`src/rtl/mealy_frame_sched_pkg.sv`:
```
// Shared definitions for the Mealy frame scheduler: the state encoding,
// the default frame width and the helper that sizes the detection count.
package mealy_frame_sched_pkg;

  localparam int FRAME_W_DEF = 8;

  // The count must hold 0..frame_w inclusive, hence frame_w+1 values.
  function automatic int cnt_w(input int frame_w);
    return $clog2(frame_w + 1);
  endfunction

  typedef enum logic [1:0] {
    IDLE  = 2'd0,
    CLEAR = 2'd1,
    SHIFT = 2'd2,
    RESP  = 2'd3
  } state_e;

endpackage

```
`src/rtl/mealy_frame_sched_if.sv`:
```
// Request/response bus between the requesters and the frame scheduler.
// Handshake rule for both channels: a transfer happens on a rising edge where
// valid and ready are both 1; a source holding valid keeps its payload stable
// until that edge, and ready is never raised for a lane whose valid is 0.
interface mealy_frame_sched_if
  import mealy_frame_sched_pkg::*;
#(
  parameter int FRAME_W = FRAME_W_DEF,
  parameter int CNT_W   = cnt_w(FRAME_W)
) ();

  logic [1:0]         req_valid;
  logic [FRAME_W-1:0] req_data0;
  logic [FRAME_W-1:0] req_data1;
  logic [1:0]         req_ready;
  logic               rsp_valid;
  logic               rsp_ready;
  logic               rsp_id;
  logic [CNT_W-1:0]   rsp_count;

  // Requester/consumer side.
  modport master (
    output req_valid, req_data0, req_data1, rsp_ready,
    input  req_ready, rsp_valid, rsp_id, rsp_count
  );

  // Scheduler side.
  modport slave (
    input  req_valid, req_data0, req_data1, rsp_ready,
    output req_ready, rsp_valid, rsp_id, rsp_count
  );

endinterface

```
`src/rtl/rr_arb2.sv`:
```
// Two-way round-robin arbiter. ptr=1 means requester 1 has priority when both
// request; a lone requester always wins. The pointer moves only on update.
module rr_arb2 (
  input  logic       clk,
  input  logic       rst,
  input  logic [1:0] req,
  input  logic       update,
  output logic [1:0] gnt,
  output logic       ptr
);

  logic ptr_q;
  logic ptr_d;

  // Grant selection and pointer advance toward the requester not just served.
  always_comb begin
    gnt   = 2'b00;
    ptr_d = ptr_q;
    case (req)
      2'b01:   gnt = 2'b01;
      2'b10:   gnt = 2'b10;
      2'b11:   gnt = ptr_q ? 2'b10 : 2'b01;
      default: gnt = 2'b00;
    endcase
    if (update && (gnt != 2'b00)) begin
      ptr_d = gnt[0];
    end
  end

  // Pointer register; reset favours requester 0.
  always_ff @(posedge clk) begin
    if (rst) begin
      ptr_q <= 1'b0;
    end else begin
      ptr_q <= ptr_d;
    end
  end

  assign ptr = ptr_q;

endmodule

```
`src/rtl/mealy_frame_sched.sv`:
```
// Frame scheduler: arbitrates two requesters, serializes the granted frame
// LSB-first into an external Mealy detector, counts det_z hits and returns
// the count on a response handshake. FRAME_W must match the bus instance.
module mealy_frame_sched
  import mealy_frame_sched_pkg::*;
#(
  parameter int FRAME_W = FRAME_W_DEF
) (
  input  logic                      clk,
  input  logic                      rst,
  mealy_frame_sched_if.slave        bus,
  output logic                      det_clr,
  output logic                      det_en,
  output logic                      det_x,
  input  logic                      det_z,
  output logic                      busy,
  output state_e                    state_dbg,
  output logic                      rr_ptr_dbg
);

  localparam int CNT_W = cnt_w(FRAME_W);
  localparam int IDX_W = (FRAME_W > 1) ? $clog2(FRAME_W) : 1;
  localparam logic [IDX_W-1:0] LAST_IDX = IDX_W'(FRAME_W - 1);

  state_e             state_q, state_d;
  logic [FRAME_W-1:0] data_q, data_d;
  logic               id_q, id_d;
  logic [IDX_W-1:0]   idx_q, idx_d;
  logic [CNT_W-1:0]   cnt_q, cnt_d;

  logic [1:0]         arb_req;
  logic [1:0]         gnt;
  logic               accept;
  logic               rr_ptr;

  logic [1:0]         req_ready;
  logic               rsp_valid;
  logic               rsp_id;
  logic [CNT_W-1:0]   rsp_count;

  // The arbiter only sees requests while IDLE and out of reset, so a grant
  // is always an accept and the pointer only moves on real transfers.
  assign arb_req = (state_q == IDLE && !rst) ? bus.req_valid : 2'b00;
  assign accept  = (gnt != 2'b00);

  rr_arb2 u_arb (
    .clk    (clk),
    .rst    (rst),
    .req    (arb_req),
    .update (accept),
    .gnt    (gnt),
    .ptr    (rr_ptr)
  );

  // Next-state and Mealy outputs; everything is forced to 0 while rst is high.
  always_comb begin
    state_d   = state_q;
    data_d    = data_q;
    id_d      = id_q;
    idx_d     = idx_q;
    cnt_d     = cnt_q;
    req_ready = 2'b00;
    det_clr   = 1'b0;
    det_en    = 1'b0;
    det_x     = 1'b0;
    rsp_valid = 1'b0;
    rsp_id    = 1'b0;
    rsp_count = '0;
    busy      = 1'b0;
    if (!rst) begin
      case (state_q)
        IDLE: begin
          req_ready = gnt;
          if (accept) begin
            data_d  = gnt[1] ? bus.req_data1 : bus.req_data0;
            id_d    = gnt[1];
            state_d = CLEAR;
          end
        end
        CLEAR: begin
          busy    = 1'b1;
          det_clr = 1'b1;
          idx_d   = '0;
          cnt_d   = '0;
          state_d = SHIFT;
        end
        SHIFT: begin
          busy   = 1'b1;
          det_en = 1'b1;
          det_x  = data_q[idx_q];
          if (det_z) begin
            cnt_d = cnt_q + CNT_W'(1);
          end
          if (idx_q == LAST_IDX) begin
            state_d = RESP;
          end else begin
            idx_d = idx_q + IDX_W'(1);
          end
        end
        RESP: begin
          busy      = 1'b1;
          rsp_valid = 1'b1;
          rsp_id    = id_q;
          rsp_count = cnt_q;
          if (bus.rsp_ready) begin
            state_d = IDLE;
          end
        end
        default: state_d = IDLE;
      endcase
    end
  end

  // State and datapath registers with synchronous reset.
  always_ff @(posedge clk) begin
    if (rst) begin
      state_q <= IDLE;
      data_q  <= '0;
      id_q    <= 1'b0;
      idx_q   <= '0;
      cnt_q   <= '0;
    end else begin
      state_q <= state_d;
      data_q  <= data_d;
      id_q    <= id_d;
      idx_q   <= idx_d;
      cnt_q   <= cnt_d;
    end
  end

  assign bus.req_ready = req_ready;
  assign bus.rsp_valid = rsp_valid;
  assign bus.rsp_id    = rsp_id;
  assign bus.rsp_count = rsp_count;
  assign state_dbg     = state_q;
  assign rr_ptr_dbg    = rr_ptr;

endmodule

```
`src/flat_wrapper.sv`:
```
// flat-port wrapper written by rule: the top's interface ports become plain ports
module mealy_frame_sched_flat import mealy_frame_sched_pkg::*;
#(
  parameter int FRAME_W = FRAME_W_DEF
)
  (clk, rst, det_clr, det_en, det_x, det_z, busy, state_dbg, rr_ptr_dbg, bus_req_valid, bus_req_data0, bus_req_data1, bus_rsp_ready, bus_req_ready, bus_rsp_valid, bus_rsp_id, bus_rsp_count);
  mealy_frame_sched_if #(.FRAME_W(FRAME_W)) bus_i ();
  input  logic clk;
  input  logic rst;
  output logic det_clr;
  output logic det_en;
  output logic det_x;
  input  logic det_z;
  output logic busy;
  output state_e state_dbg;
  output logic rr_ptr_dbg;
  input wire logic [$bits(bus_i.req_valid)-1:0] bus_req_valid;
  input wire logic [$bits(bus_i.req_data0)-1:0] bus_req_data0;
  input wire logic [$bits(bus_i.req_data1)-1:0] bus_req_data1;
  input wire logic [$bits(bus_i.rsp_ready)-1:0] bus_rsp_ready;
  output wire logic [$bits(bus_i.req_ready)-1:0] bus_req_ready;
  output wire logic [$bits(bus_i.rsp_valid)-1:0] bus_rsp_valid;
  output wire logic [$bits(bus_i.rsp_id)-1:0] bus_rsp_id;
  output wire logic [$bits(bus_i.rsp_count)-1:0] bus_rsp_count;
  assign bus_i.req_valid = bus_req_valid;
  assign bus_i.req_data0 = bus_req_data0;
  assign bus_i.req_data1 = bus_req_data1;
  assign bus_i.rsp_ready = bus_rsp_ready;
  assign bus_req_ready = bus_i.req_ready;
  assign bus_rsp_valid = bus_i.rsp_valid;
  assign bus_rsp_id = bus_i.rsp_id;
  assign bus_rsp_count = bus_i.rsp_count;
  mealy_frame_sched #(.FRAME_W(FRAME_W)) u_core (.clk(clk), .rst(rst), .bus(bus_i), .det_clr(det_clr), .det_en(det_en), .det_x(det_x), .det_z(det_z), .busy(busy), .state_dbg(state_dbg), .rr_ptr_dbg(rr_ptr_dbg));
endmodule
```
`config.mk`:
```
export PLATFORM = asap7
export DESIGN_NAME = mealy_frame_sched_flat
export DESIGN_NICKNAME = d
export VERILOG_FILES = /design/src/rtl/mealy_frame_sched_pkg.sv /design/src/rtl/mealy_frame_sched_if.sv /design/src/rtl/rr_arb2.sv /design/src/rtl/mealy_frame_sched.sv /design/src/flat_wrapper.sv
export SDC_FILE = /design/constraint.sdc
export NUM_CORES = 1
export LEC_CHECK = 0
export ABC_AREA = 1
export BUFFER_PORTS_ARGS = -buffer_cell BUFx2_ASAP7_75t_R
export CAP_MARGIN = 5
export CORE_MARGIN = 1.2
export CORE_UTILIZATION = 40
export CORNER = TC
export CTS_BUF_LIST = BUFx8_ASAP7_75t_R
export DETAILED_ROUTE_END_ITERATION = 16
export PLACE_DENSITY_LB_ADDON = 0.05
export SYNTH_ARGS = -nofsm -noshare
export SYNTH_HDL_FRONTEND = slang
export SYNTH_SLANG_ARGS = --single-unit
```
`constraint.sdc`:
```
# times in ps, capacitances in fF
create_clock -name clk -period 260 [get_ports clk]
set_clock_uncertainty 5 [all_clocks]
set_input_delay 26 -clock clk [delete_from_list [all_inputs] [get_ports clk]]
set_output_delay 26 -clock clk [all_outputs]
set_load 1 [all_outputs]
```
==> out/qor_table.md, run 1 <==
| Result | Reported | Unit |
|:---|:---|:---|
| Status | finished, violations left | - |
| Violations in the final reports | negative hold slack | - |
| Nets | 234 | - |
| Drc violations | 0 | - |
| Timing-limited maximum frequency | 3930 | MHz |
| Number of port buffers | 36 | - |
| Summed instance area of the synthesized netlist | 18.3 | µm² |
| Total number of vias | 1361 | - |
| Inst Count DP | 234 | - |
| Synthesis Warnings | 1 | - |
| Kind of launch point of the worst setup path | register | - |
| Fin worst setup slack | 5.69 | ps |
| Post-DP HPWL | 271 | µm |
| Share of cells above drive strength 1 | 0.455 | - |
| Yosys reg bits | 19 | - |
| Worst Hold Path Cells | 3 | - |
| Post-synthesis cell type count | 27 | - |
| Worst hold path endpoint | u_core.data_q[6]$_SDFFE_PP0P_ | - |
| Tightest Hold Check Type | in2reg | - |
| Share of flip-flops with an asynchronous set or reset | 0 | - |
| GRT overflow | 0 | - |
| Starting density of the core | 0.421 | - |
| Combined global-route utilization of all metal layers | 0.0521 | - |
| Register-to-register setup slack | 19 | ps |
| Core region area | 43.4 | µm² |
| Largest family of logic cells by synthesized area | compound AO/OA/AOI/OAI gates | - |
| Number of cells on the worst reg-to-reg path | 6 | - |
| Critical Path, Cell by Cell | INVx3 -> NAND2x2 -> NOR2x1 -> INVx1 -> AOI21x1 -> BUFx3 | - |
| Setup violators final | 0 | - |
| Final instance count without filler cells | 259 | - |
| Critical register-to-register path startpoint | u_core.state_dbg[0]$_SDFFE_PP0P_ | - |
| Clock tree from TritonCTS | built | - |
| Vias in the first global route | 1408 | - |
| Setup repair after global routing missed its margin | yes | - |
| Share of synthesized area occupied by flip-flops and latches | 0.303 | - |
| Number of CTS-inserted buffers | 3 | - |
| Crit share post-route | 0.978 | - |
| Max incr delay on CP | 74 | ps |
| Final period demand of the worst path | 254 | ps |
| DIE WIDTH | 9.16 | µm |
| Total die area | 83.9 | µm² |
| Number of iterations in the first detailed-routing pass | 2 | - |
| Reg2Reg Capture Point | u_core.data_q[5]$_SDFFE_PP0P_ | - |
| Most common library cells after synthesis | 22 x INVx1_ASAP7_75t_R, 20 x OAI21x1_ASAP7_75t_R, 19 x DFFHQNx1_ASAP7_75t_R | - |
| Clock Path Buffers | 2 | - |
| Antenna viol nets, final | 0 | - |
| TritonCTS Sinks | 19 | - |
| Final design area excluding fillers | 24.2 | µm² |
| Total power draw | 0.237 | mW |
| Total inserted antenna cells | 0 | - |
| Number of max-capacitance violations reported | 0 | - |
| Placement-stage cell area | 21.7 | µm² |
| Cell taking the most area after synthesis | DFFHQNx1_ASAP7_75t_R | - |
| Critical path peak fanout | 4 | - |
| Post-synthesis xor/xnor area fraction | 0 | - |
| Most common cell in the netlist | INVx1_ASAP7_75t_R | - |
| Layout Area Growth over Synthesis | 32.5 | % |
| Element type at the critical path end | primary output | - |
| Via/cell ratio | 5.25 | - |
| DR iter-0 viols | 12 | - |
| Maximum number of pins on one net before global-route repair | 16 | - |
| Biggest area contributors in the synthesized netlist | DFFHQNx1_ASAP7_75t_R 30%, OAI21x1_ASAP7_75t_R 13%, AOI21x1_ASAP7_75t_R 8.3% | - |
| Simple-gate share of the synthesized area | 0.254 | - |
| Lkg Pwr | 22.7 | nW |
| Most used DFF post-synth | DFFHQNx1_ASAP7_75t_R | - |
| Data required time at the worst endpoint | 229 | ps |
| Final-report max-slew violation count | 0 | - |
| Die Ht | 9.16 | µm |
| Arrival time at the worst endpoint | 223 | ps |
| Pre-CTS setup slack | 23.7 | ps |
| First-pass GRT wire length | 582 | µm |
| Total Negative Setup Slacks | 0 | ps |
| Routability-driven placement congestion ratio | 0.495 | - |
| Startpoint of the worst hold path | bus_req_data1[6] | - |
| Routed wire length | 343 | µm |
| Number of cell rows | 24 | - |
| Crit-path slowest cell | DFFHQNx2_ASAP7_75t_R | - |
| Adder-cell area share of the yosys netlist | 0 | - |
| Routed WL per cell | 1.32 | µm |
| Net count after synthesis | 174 | - |
| Worst-case headroom to the max-slew limit | 0.704 | - |
| Number of I/O pins | 37 | - |
| Layout Utilization | 0.558 | - |
| Transition time of the tightest slew-check pin | 94.8 | ps |
| Post-synthesis compound-gate area fraction | 0.311 | - |
| Clock input transition at the sequential cells of the worst setup and hold paths | 16 | ps |
| Synth top area share | 0.303 | - |
| Cells after synthesis | 152 | - |
| Latest clock arrival within the worst-skew pair | 45 | ps |
| Kind of critical path | reg2out | - |
| Endpoints failing hold | 2 | - |
| Hold slack | -0.719 | ps |
| IR drop worst, VDD | 3120 | µV |
| Cell at the root of the clock tree | BUFx8_ASAP7_75t_R | - |
| CTS H-tree depth | 1 | - |
| Pwr Density | 9790 | nW/µm² |
| Synthesized area per cell | 0.120 | µm² |
[power breakdown]
part / switching (mW) / internal [mW] / leakage (nW)
clock network: 0.0299 / 0.0403 / 0.767
logic: 0.0349 / 0.0302 / 17.6
registers: 0.00546 / 0.0964 / 4.34
total: 0.0703 / 0.167 / 22.7
[worst max-delay path: cells and delay by family, from the launching register on]
family	cells	cell delay [ps]
buf+inv	3	55
simple gates	2	34
compound gates	1	14
flops	1	74
[kinds of logic (layout without fill, tap and decap cells)]
| family | after synthesis | in the layout |
|---|---|---|
| AOI/OAI and AO/OA | 51 | 51 |
| and+or+nand+nor | 48 | 48 |
| buffers and inverters | 34 | 93 |
| DFF | 19 | 19 |
[layout by cell type, fill, tap and decap left out, types with 3 or more instances in the layout]
cell type | synthesis | layout
AOI21x1_ASAP7_75t_R | 13 | 13
INVx3_ASAP7_75t_R | 3 | 3
BUFx3_ASAP7_75t_R | 0 | 15
AND3x1_ASAP7_75t_R | 4 | 4
OAI21x1_ASAP7_75t_R | 20 | 20
INVx1_ASAP7_75t_R | 22 | 22
DFFHQNx1_ASAP7_75t_R | 19 | 17
BUFx8_ASAP7_75t_R | 0 | 3
BUFx2_ASAP7_75t_R | 2 | 46
AND2x2_ASAP7_75t_R | 8 | 8
AO21x1_ASAP7_75t_R | 8 | 8
NOR2x1_ASAP7_75t_R | 15 | 14
NAND2x1_ASAP7_75t_R | 15 | 14
OA21x2_ASAP7_75t_R | 7 | 7
[cell type report]
type	instances	area, µm²
Fill cell	263	19.2
Multi-Input combinational cell	99	10.5
Sequential cell	19	5.57
Timing Repair Buffer	61	4.67
Inverter	28	1.49
Tap cell	48	1.40
Clock buffer	3	0.525
Clock inverter	1	0.0583
[per-layer routing]
| metal | up-vias | wire length [µm] | global-route usage |
|---|---|---|---|
| M7 | - | 0 | 0 |
| M6 | 0 | 0 | 0 |
| M5 | 0 | 17 | 0.0213 |
| M4 | 17 | 22 | 0.0205 |
| M3 | 45 | 166 | 0.107 |
| M2 | 701 | 137 | 0.103 |
| M1 | 598 | - | - |
[registers in the layout (all words and copies together) (netlist names)]
signal / count
u_core.cnt_q: 4
u_core.data_q: 8
u_core.id_q: 1
u_core.idx_q: 3
u_core.state_dbg: 2
u_core.u_arb.ptr: 1
[how the worst max path moves through the flow]
stage | from | endpoint | depth (start not counted)
2_1_floorplan | u_core.state_dbg[1]$_SDFFE_PP0P_ | u_core.cnt_q[0]$_SDFFE_PP0P_ | 5
6_report | u_core.state_dbg[1]$_SDFFE_PP0P_ | det_x | 6
4_1_cts | u_core.state_dbg[1]$_SDFFE_PP0P_ | det_x | 6
5_1_grt | u_core.state_dbg[1]$_SDFFE_PP0P_ | det_x | 6
3_5_place_dp | u_core.state_dbg[0]$_SDFFE_PP0P_ | bus_rsp_id | 5
3_3_place_gp | u_core.state_dbg[0]$_SDFFE_PP0P_ | bus_req_ready[0] | 4
[repair_timing]
action                                  CTS  global route
endpoints found under the hold margin     8             1
setup buffers                             3             8
gates resized for setup                   6             1
pin swaps                                 2             3
endpoints found under the setup margin    9            10
hold buffers                             10             1
(Power assumes the default switching activity.)
==> inputs of run 2 (changes only) <==
--- a/config.mk
+++ b/config.mk
@@ -13,7 +13,9 @@
 export CORNER = TC
 export CTS_BUF_LIST = BUFx8_ASAP7_75t_R
 export DETAILED_ROUTE_END_ITERATION = 16
+export GPL_TIMING_DRIVEN = 0
 export PLACE_DENSITY_LB_ADDON = 0.05
+export SKIP_LAST_GASP = 1
 export SYNTH_ARGS = -nofsm -noshare
 export SYNTH_HDL_FRONTEND = slang
 export SYNTH_SLANG_ARGS = --single-unit
==> run 2 against run 1 <==
Compared with the run above:
- the run now ends clean
- worst hold slack better by 1.2 ps
- count of clock-buffer cells in the layout stayed put
- setup slack better by 1.4 ps
- combinational power is 11% higher
- global-route usage is 0.11 points lower
- via count is 0.44% higher
- cell area is 3.4% higher
- sequential share of layout area is 0.87 points lower
- fmax is 0.54% higher
- clock power is 0.6% lower
- largest cell class unchanged
- largest power group unchanged
==> out/qor_table.md, run 2 (synthesis results as in run 1) <==
| Result | Reported | Unit | vs previous |
|:---|:---|:---|:---|
| Status | completed | - |  |
| Crit share post-route | 0.973 | - | -0.00524 |
| Clock Path Buffers | 2 | - | unchanged |
| Worst-case headroom to the max-slew limit | 0.705 | - | +0.00154 |
| Number of CTS-inserted buffers | 3 | - | unchanged |
| Proportion of power drawn by flip-flops and latches | 0.414 | - | -0.016 |
| Tightest Hold Check Type | in2reg | - |  |
| Hold slack | 0.523 | ps | +1.24 ps |
| Nets | 241 | - | +3.0% |
| Portion of total power attributed to the clock network | 0.288 | - | -0.008 |
| TritonCTS Sinks | 19 | - | unchanged |
| Fin worst setup slack | 7.05 | ps | +1.36 ps |
| Clock tree from TritonCTS | built | - |  |
| Data required time at the worst endpoint | 229 | ps | about the same |
| DR iter-0 viols | 5 | - | -7 |
| Antenna viol nets, final | 0 | - | unchanged |
| Layout Area Growth over Synthesis | 37.0 | % |  |
| Final instance count without filler cells | 266 | - | +2.7% |
| Pre-CTS setup slack | 33.6 | ps | +9.87 ps |
| Int Power | 0.172 | mW | +2.8% |
| Top reg by flops | u_core.data_q | - |  |
| CTS H-tree depth | 1 | - | unchanged |
| Setup repair after global routing missed its margin | yes | - |  |
| Post-DP HPWL | 274 | µm | +0.92% |
| Inst Count DP | 235 | - | +0.43% |
| Final-report max-slew violation count | 0 | - | unchanged |
| Crit-path leading delay family | buffers and inverters | - |  |
| Vias in the first global route | 1419 | - | +0.78% |
| Final period demand of the worst path | 253 | ps | -1.36 ps |
| Critical path peak fanout | 9 | - | +5 |
| Endpoints failing hold | 0 | - | -2 |
| Worst path bufs/invs | 3 | - | unchanged |
| Kind of critical path | reg2out | - |  |
| Drc violations | 0 | - | unchanged |
| Total power draw | 0.242 | mW | +2.2% |
| Gate power share | 0.298 | - | +0.024 |
| Timing-limited maximum frequency | 3950 | MHz | +0.54% |
| Cell at the root of the clock tree | BUFx8_ASAP7_75t_R | - |  |
| Biggest registers after layout | u_core.data_q (8), u_core.cnt_q (4), u_core.idx_q (3) | - |  |
| Number of iterations in the first detailed-routing pass | 2 | - | unchanged |
| Commonest cells after routing, fill and taps aside | 51 x BUFx2_ASAP7_75t_R, 21 x INVx1_ASAP7_75t_R, 20 x OAI21x1_ASAP7_75t_R | - |  |
| Element type at the critical path end | primary output | - |  |
| Starting density of the core | 0.421 | - | unchanged |
| Number of I/O pins | 37 | - | unchanged |
| Transition time of the tightest slew-check pin | 94.3 | ps | -0.492 ps |
| Fraction of power spent switching nets | 0.292 | - | -0.00426 |
| Critical Path, Cell by Cell | BUFx6f -> INVx2 -> NOR2x1 -> OA21x2 -> OAI21x1 -> AOI21x1 -> BUFx2 | - |  |
| Pwr Density | 9680 | nW/µm² | -1.1% |
| Share of cells above drive strength 1 | 0.468 | - | +0.0129 |
| Layout Utilization | 0.577 | - | +0.0188 |
| Latest clock arrival within the worst-skew pair | 44 | ps | about the same |
| Total number of vias | 1367 | - | +0.44% |
| Net switching power figure | 0.0708 | mW | +0.73% |
| Routed wire length | 336 | µm | -2.0% |
| Clock input transition at the sequential cells of the worst setup and hold paths | 15 | ps | about the same |
| Total die area | 83.9 | µm² | unchanged |
| IR drop worst, VDD | 2070 | µV | -34% |
| Maximum number of pins on one net before global-route repair | 12 | - | -4 |
| Max incr delay on CP | 53 | ps | -21 ps |
| DIE WIDTH | 9.16 | µm | unchanged |
| Combined global-route utilization of all metal layers | 0.0510 | - | -0.00107 |
| Total inserted antenna cells | 0 | - | unchanged |
| Routed WL per cell | 1.26 | µm | -4.6% |
| Number of max-capacitance violations reported | 0 | - | unchanged |
| Setup violators final | 0 | - | unchanged |
| Arrival time at the worst endpoint | 222 | ps | about the same |
| Core region area | 43.4 | µm² | unchanged |
| Via/cell ratio | 5.14 | - | -2.2% |
| Commonest non-fill, non-tap cell in the layout | BUFx2_ASAP7_75t_R | - |  |
| Number of port buffers | 35 | - | -2.8% |
| Number of cell rows | 24 | - | unchanged |
| Routability-driven placement congestion ratio | 0.487 | - | -1.7% |
| Lkg Pwr | 24.1 | nW | +6.1% |
| Crit-path slowest cell | DFFHQNx1_ASAP7_75t_R | - |  |
| GRT overflow | 0 | - | unchanged |
| Flip-flop count of the largest register after layout | 8 | - | unchanged |
| First-pass GRT wire length | 567 | µm | -2.6% |
| Kind of launch point of the worst setup path | register | - |  |
| Die Ht | 9.16 | µm | unchanged |
-- run 2: layer usage --
layer	global-route usage	routed length, µm	up-vias
M1	-	-	612
M2	0.102	138	685
M3	0.100	156	50
M4	0.0200	21	20
M5	0.0252	19	0
M6	0	0	0
M7	0	0	-
-- run 2: metrics by stage --
| stage | setup TNS (ps) | area [µm²] |
|---|---|---|
| final | 0 | 25.0 |
| after global routing | -2.41 | 25.0 |
| after CTS | 0 | 24.2 |
| after detailed placement | 0 | 22.2 |
| after global placement | 0 | 22.2 |
| after floorplan | 0 | 18.3 |
-- run 2: final cells by class --
class / count / area (µm²)
clock inverter: 1 / 0.0583
inverter: 28 / 1.50
tap: 48 / 1.40
sequential: 19 / 5.54
timing repair buffer: 63 / 4.84
buffer: 5 / 0.744
fill: 270 / 18.3
multi-input combinational: 99 / 10.4
clock buffer: 3 / 0.525
-- run 2: worst paths after layout --
kind | from | endpoint | slack (ps) | cells past startpoint
setup reg to reg | u_core.state_dbg[1]$_SDFFE_PP0P_ | u_core.data_q[1]$_SDFFE_PP0P_ | 14 | 7
hold / removal | bus_req_data1[4] | u_core.data_q[4]$_SDFFE_PP0P_ | 0.5 | 3
hold reg to reg | u_core.cnt_q[3]$_SDFFE_PP0P_ | u_core.cnt_q[3]$_SDFFE_PP0P_ | 62 | 2
setup / recovery | u_core.idx_q[0]$_SDFFE_PP0P_ | det_x | 7 | 7
-- run 2: power groups by stage --
| stage | clock network [mW] | logic (mW) | registers (mW) |
|---|---|---|---|
| floorplan | 0 | 0.0474 | 0.103 |
| global placement | 0 | 0.0599 | 0.104 |
| detailed placement | 0 | 0.0607 | 0.104 |
| CTS | 0.0710 | 0.0682 | 0.101 |
| global route | 0.0735 | 0.0766 | 0.101 |
| finish | 0.0698 | 0.0723 | 0.100 |
-- run 2: worst register-to-register path, delay by kind of cell, from the launching register on --
family | cells | stage delay (ps)
compound gates | 3 | 85
simple gates | 1 | 13
buf+inv | 3 | 66
flops | 1 | 66
-- run 2: timing repair --
action | 4_1_cts | 5_1_grt
endpoints found under the hold margin | 9 | 1
resized for setup | 3 | 2
hold buffers | 14 | 1
setup endpoints to repair | 7 | 8
pin swaps | 3 | 2
setup buffers | 3 | 10
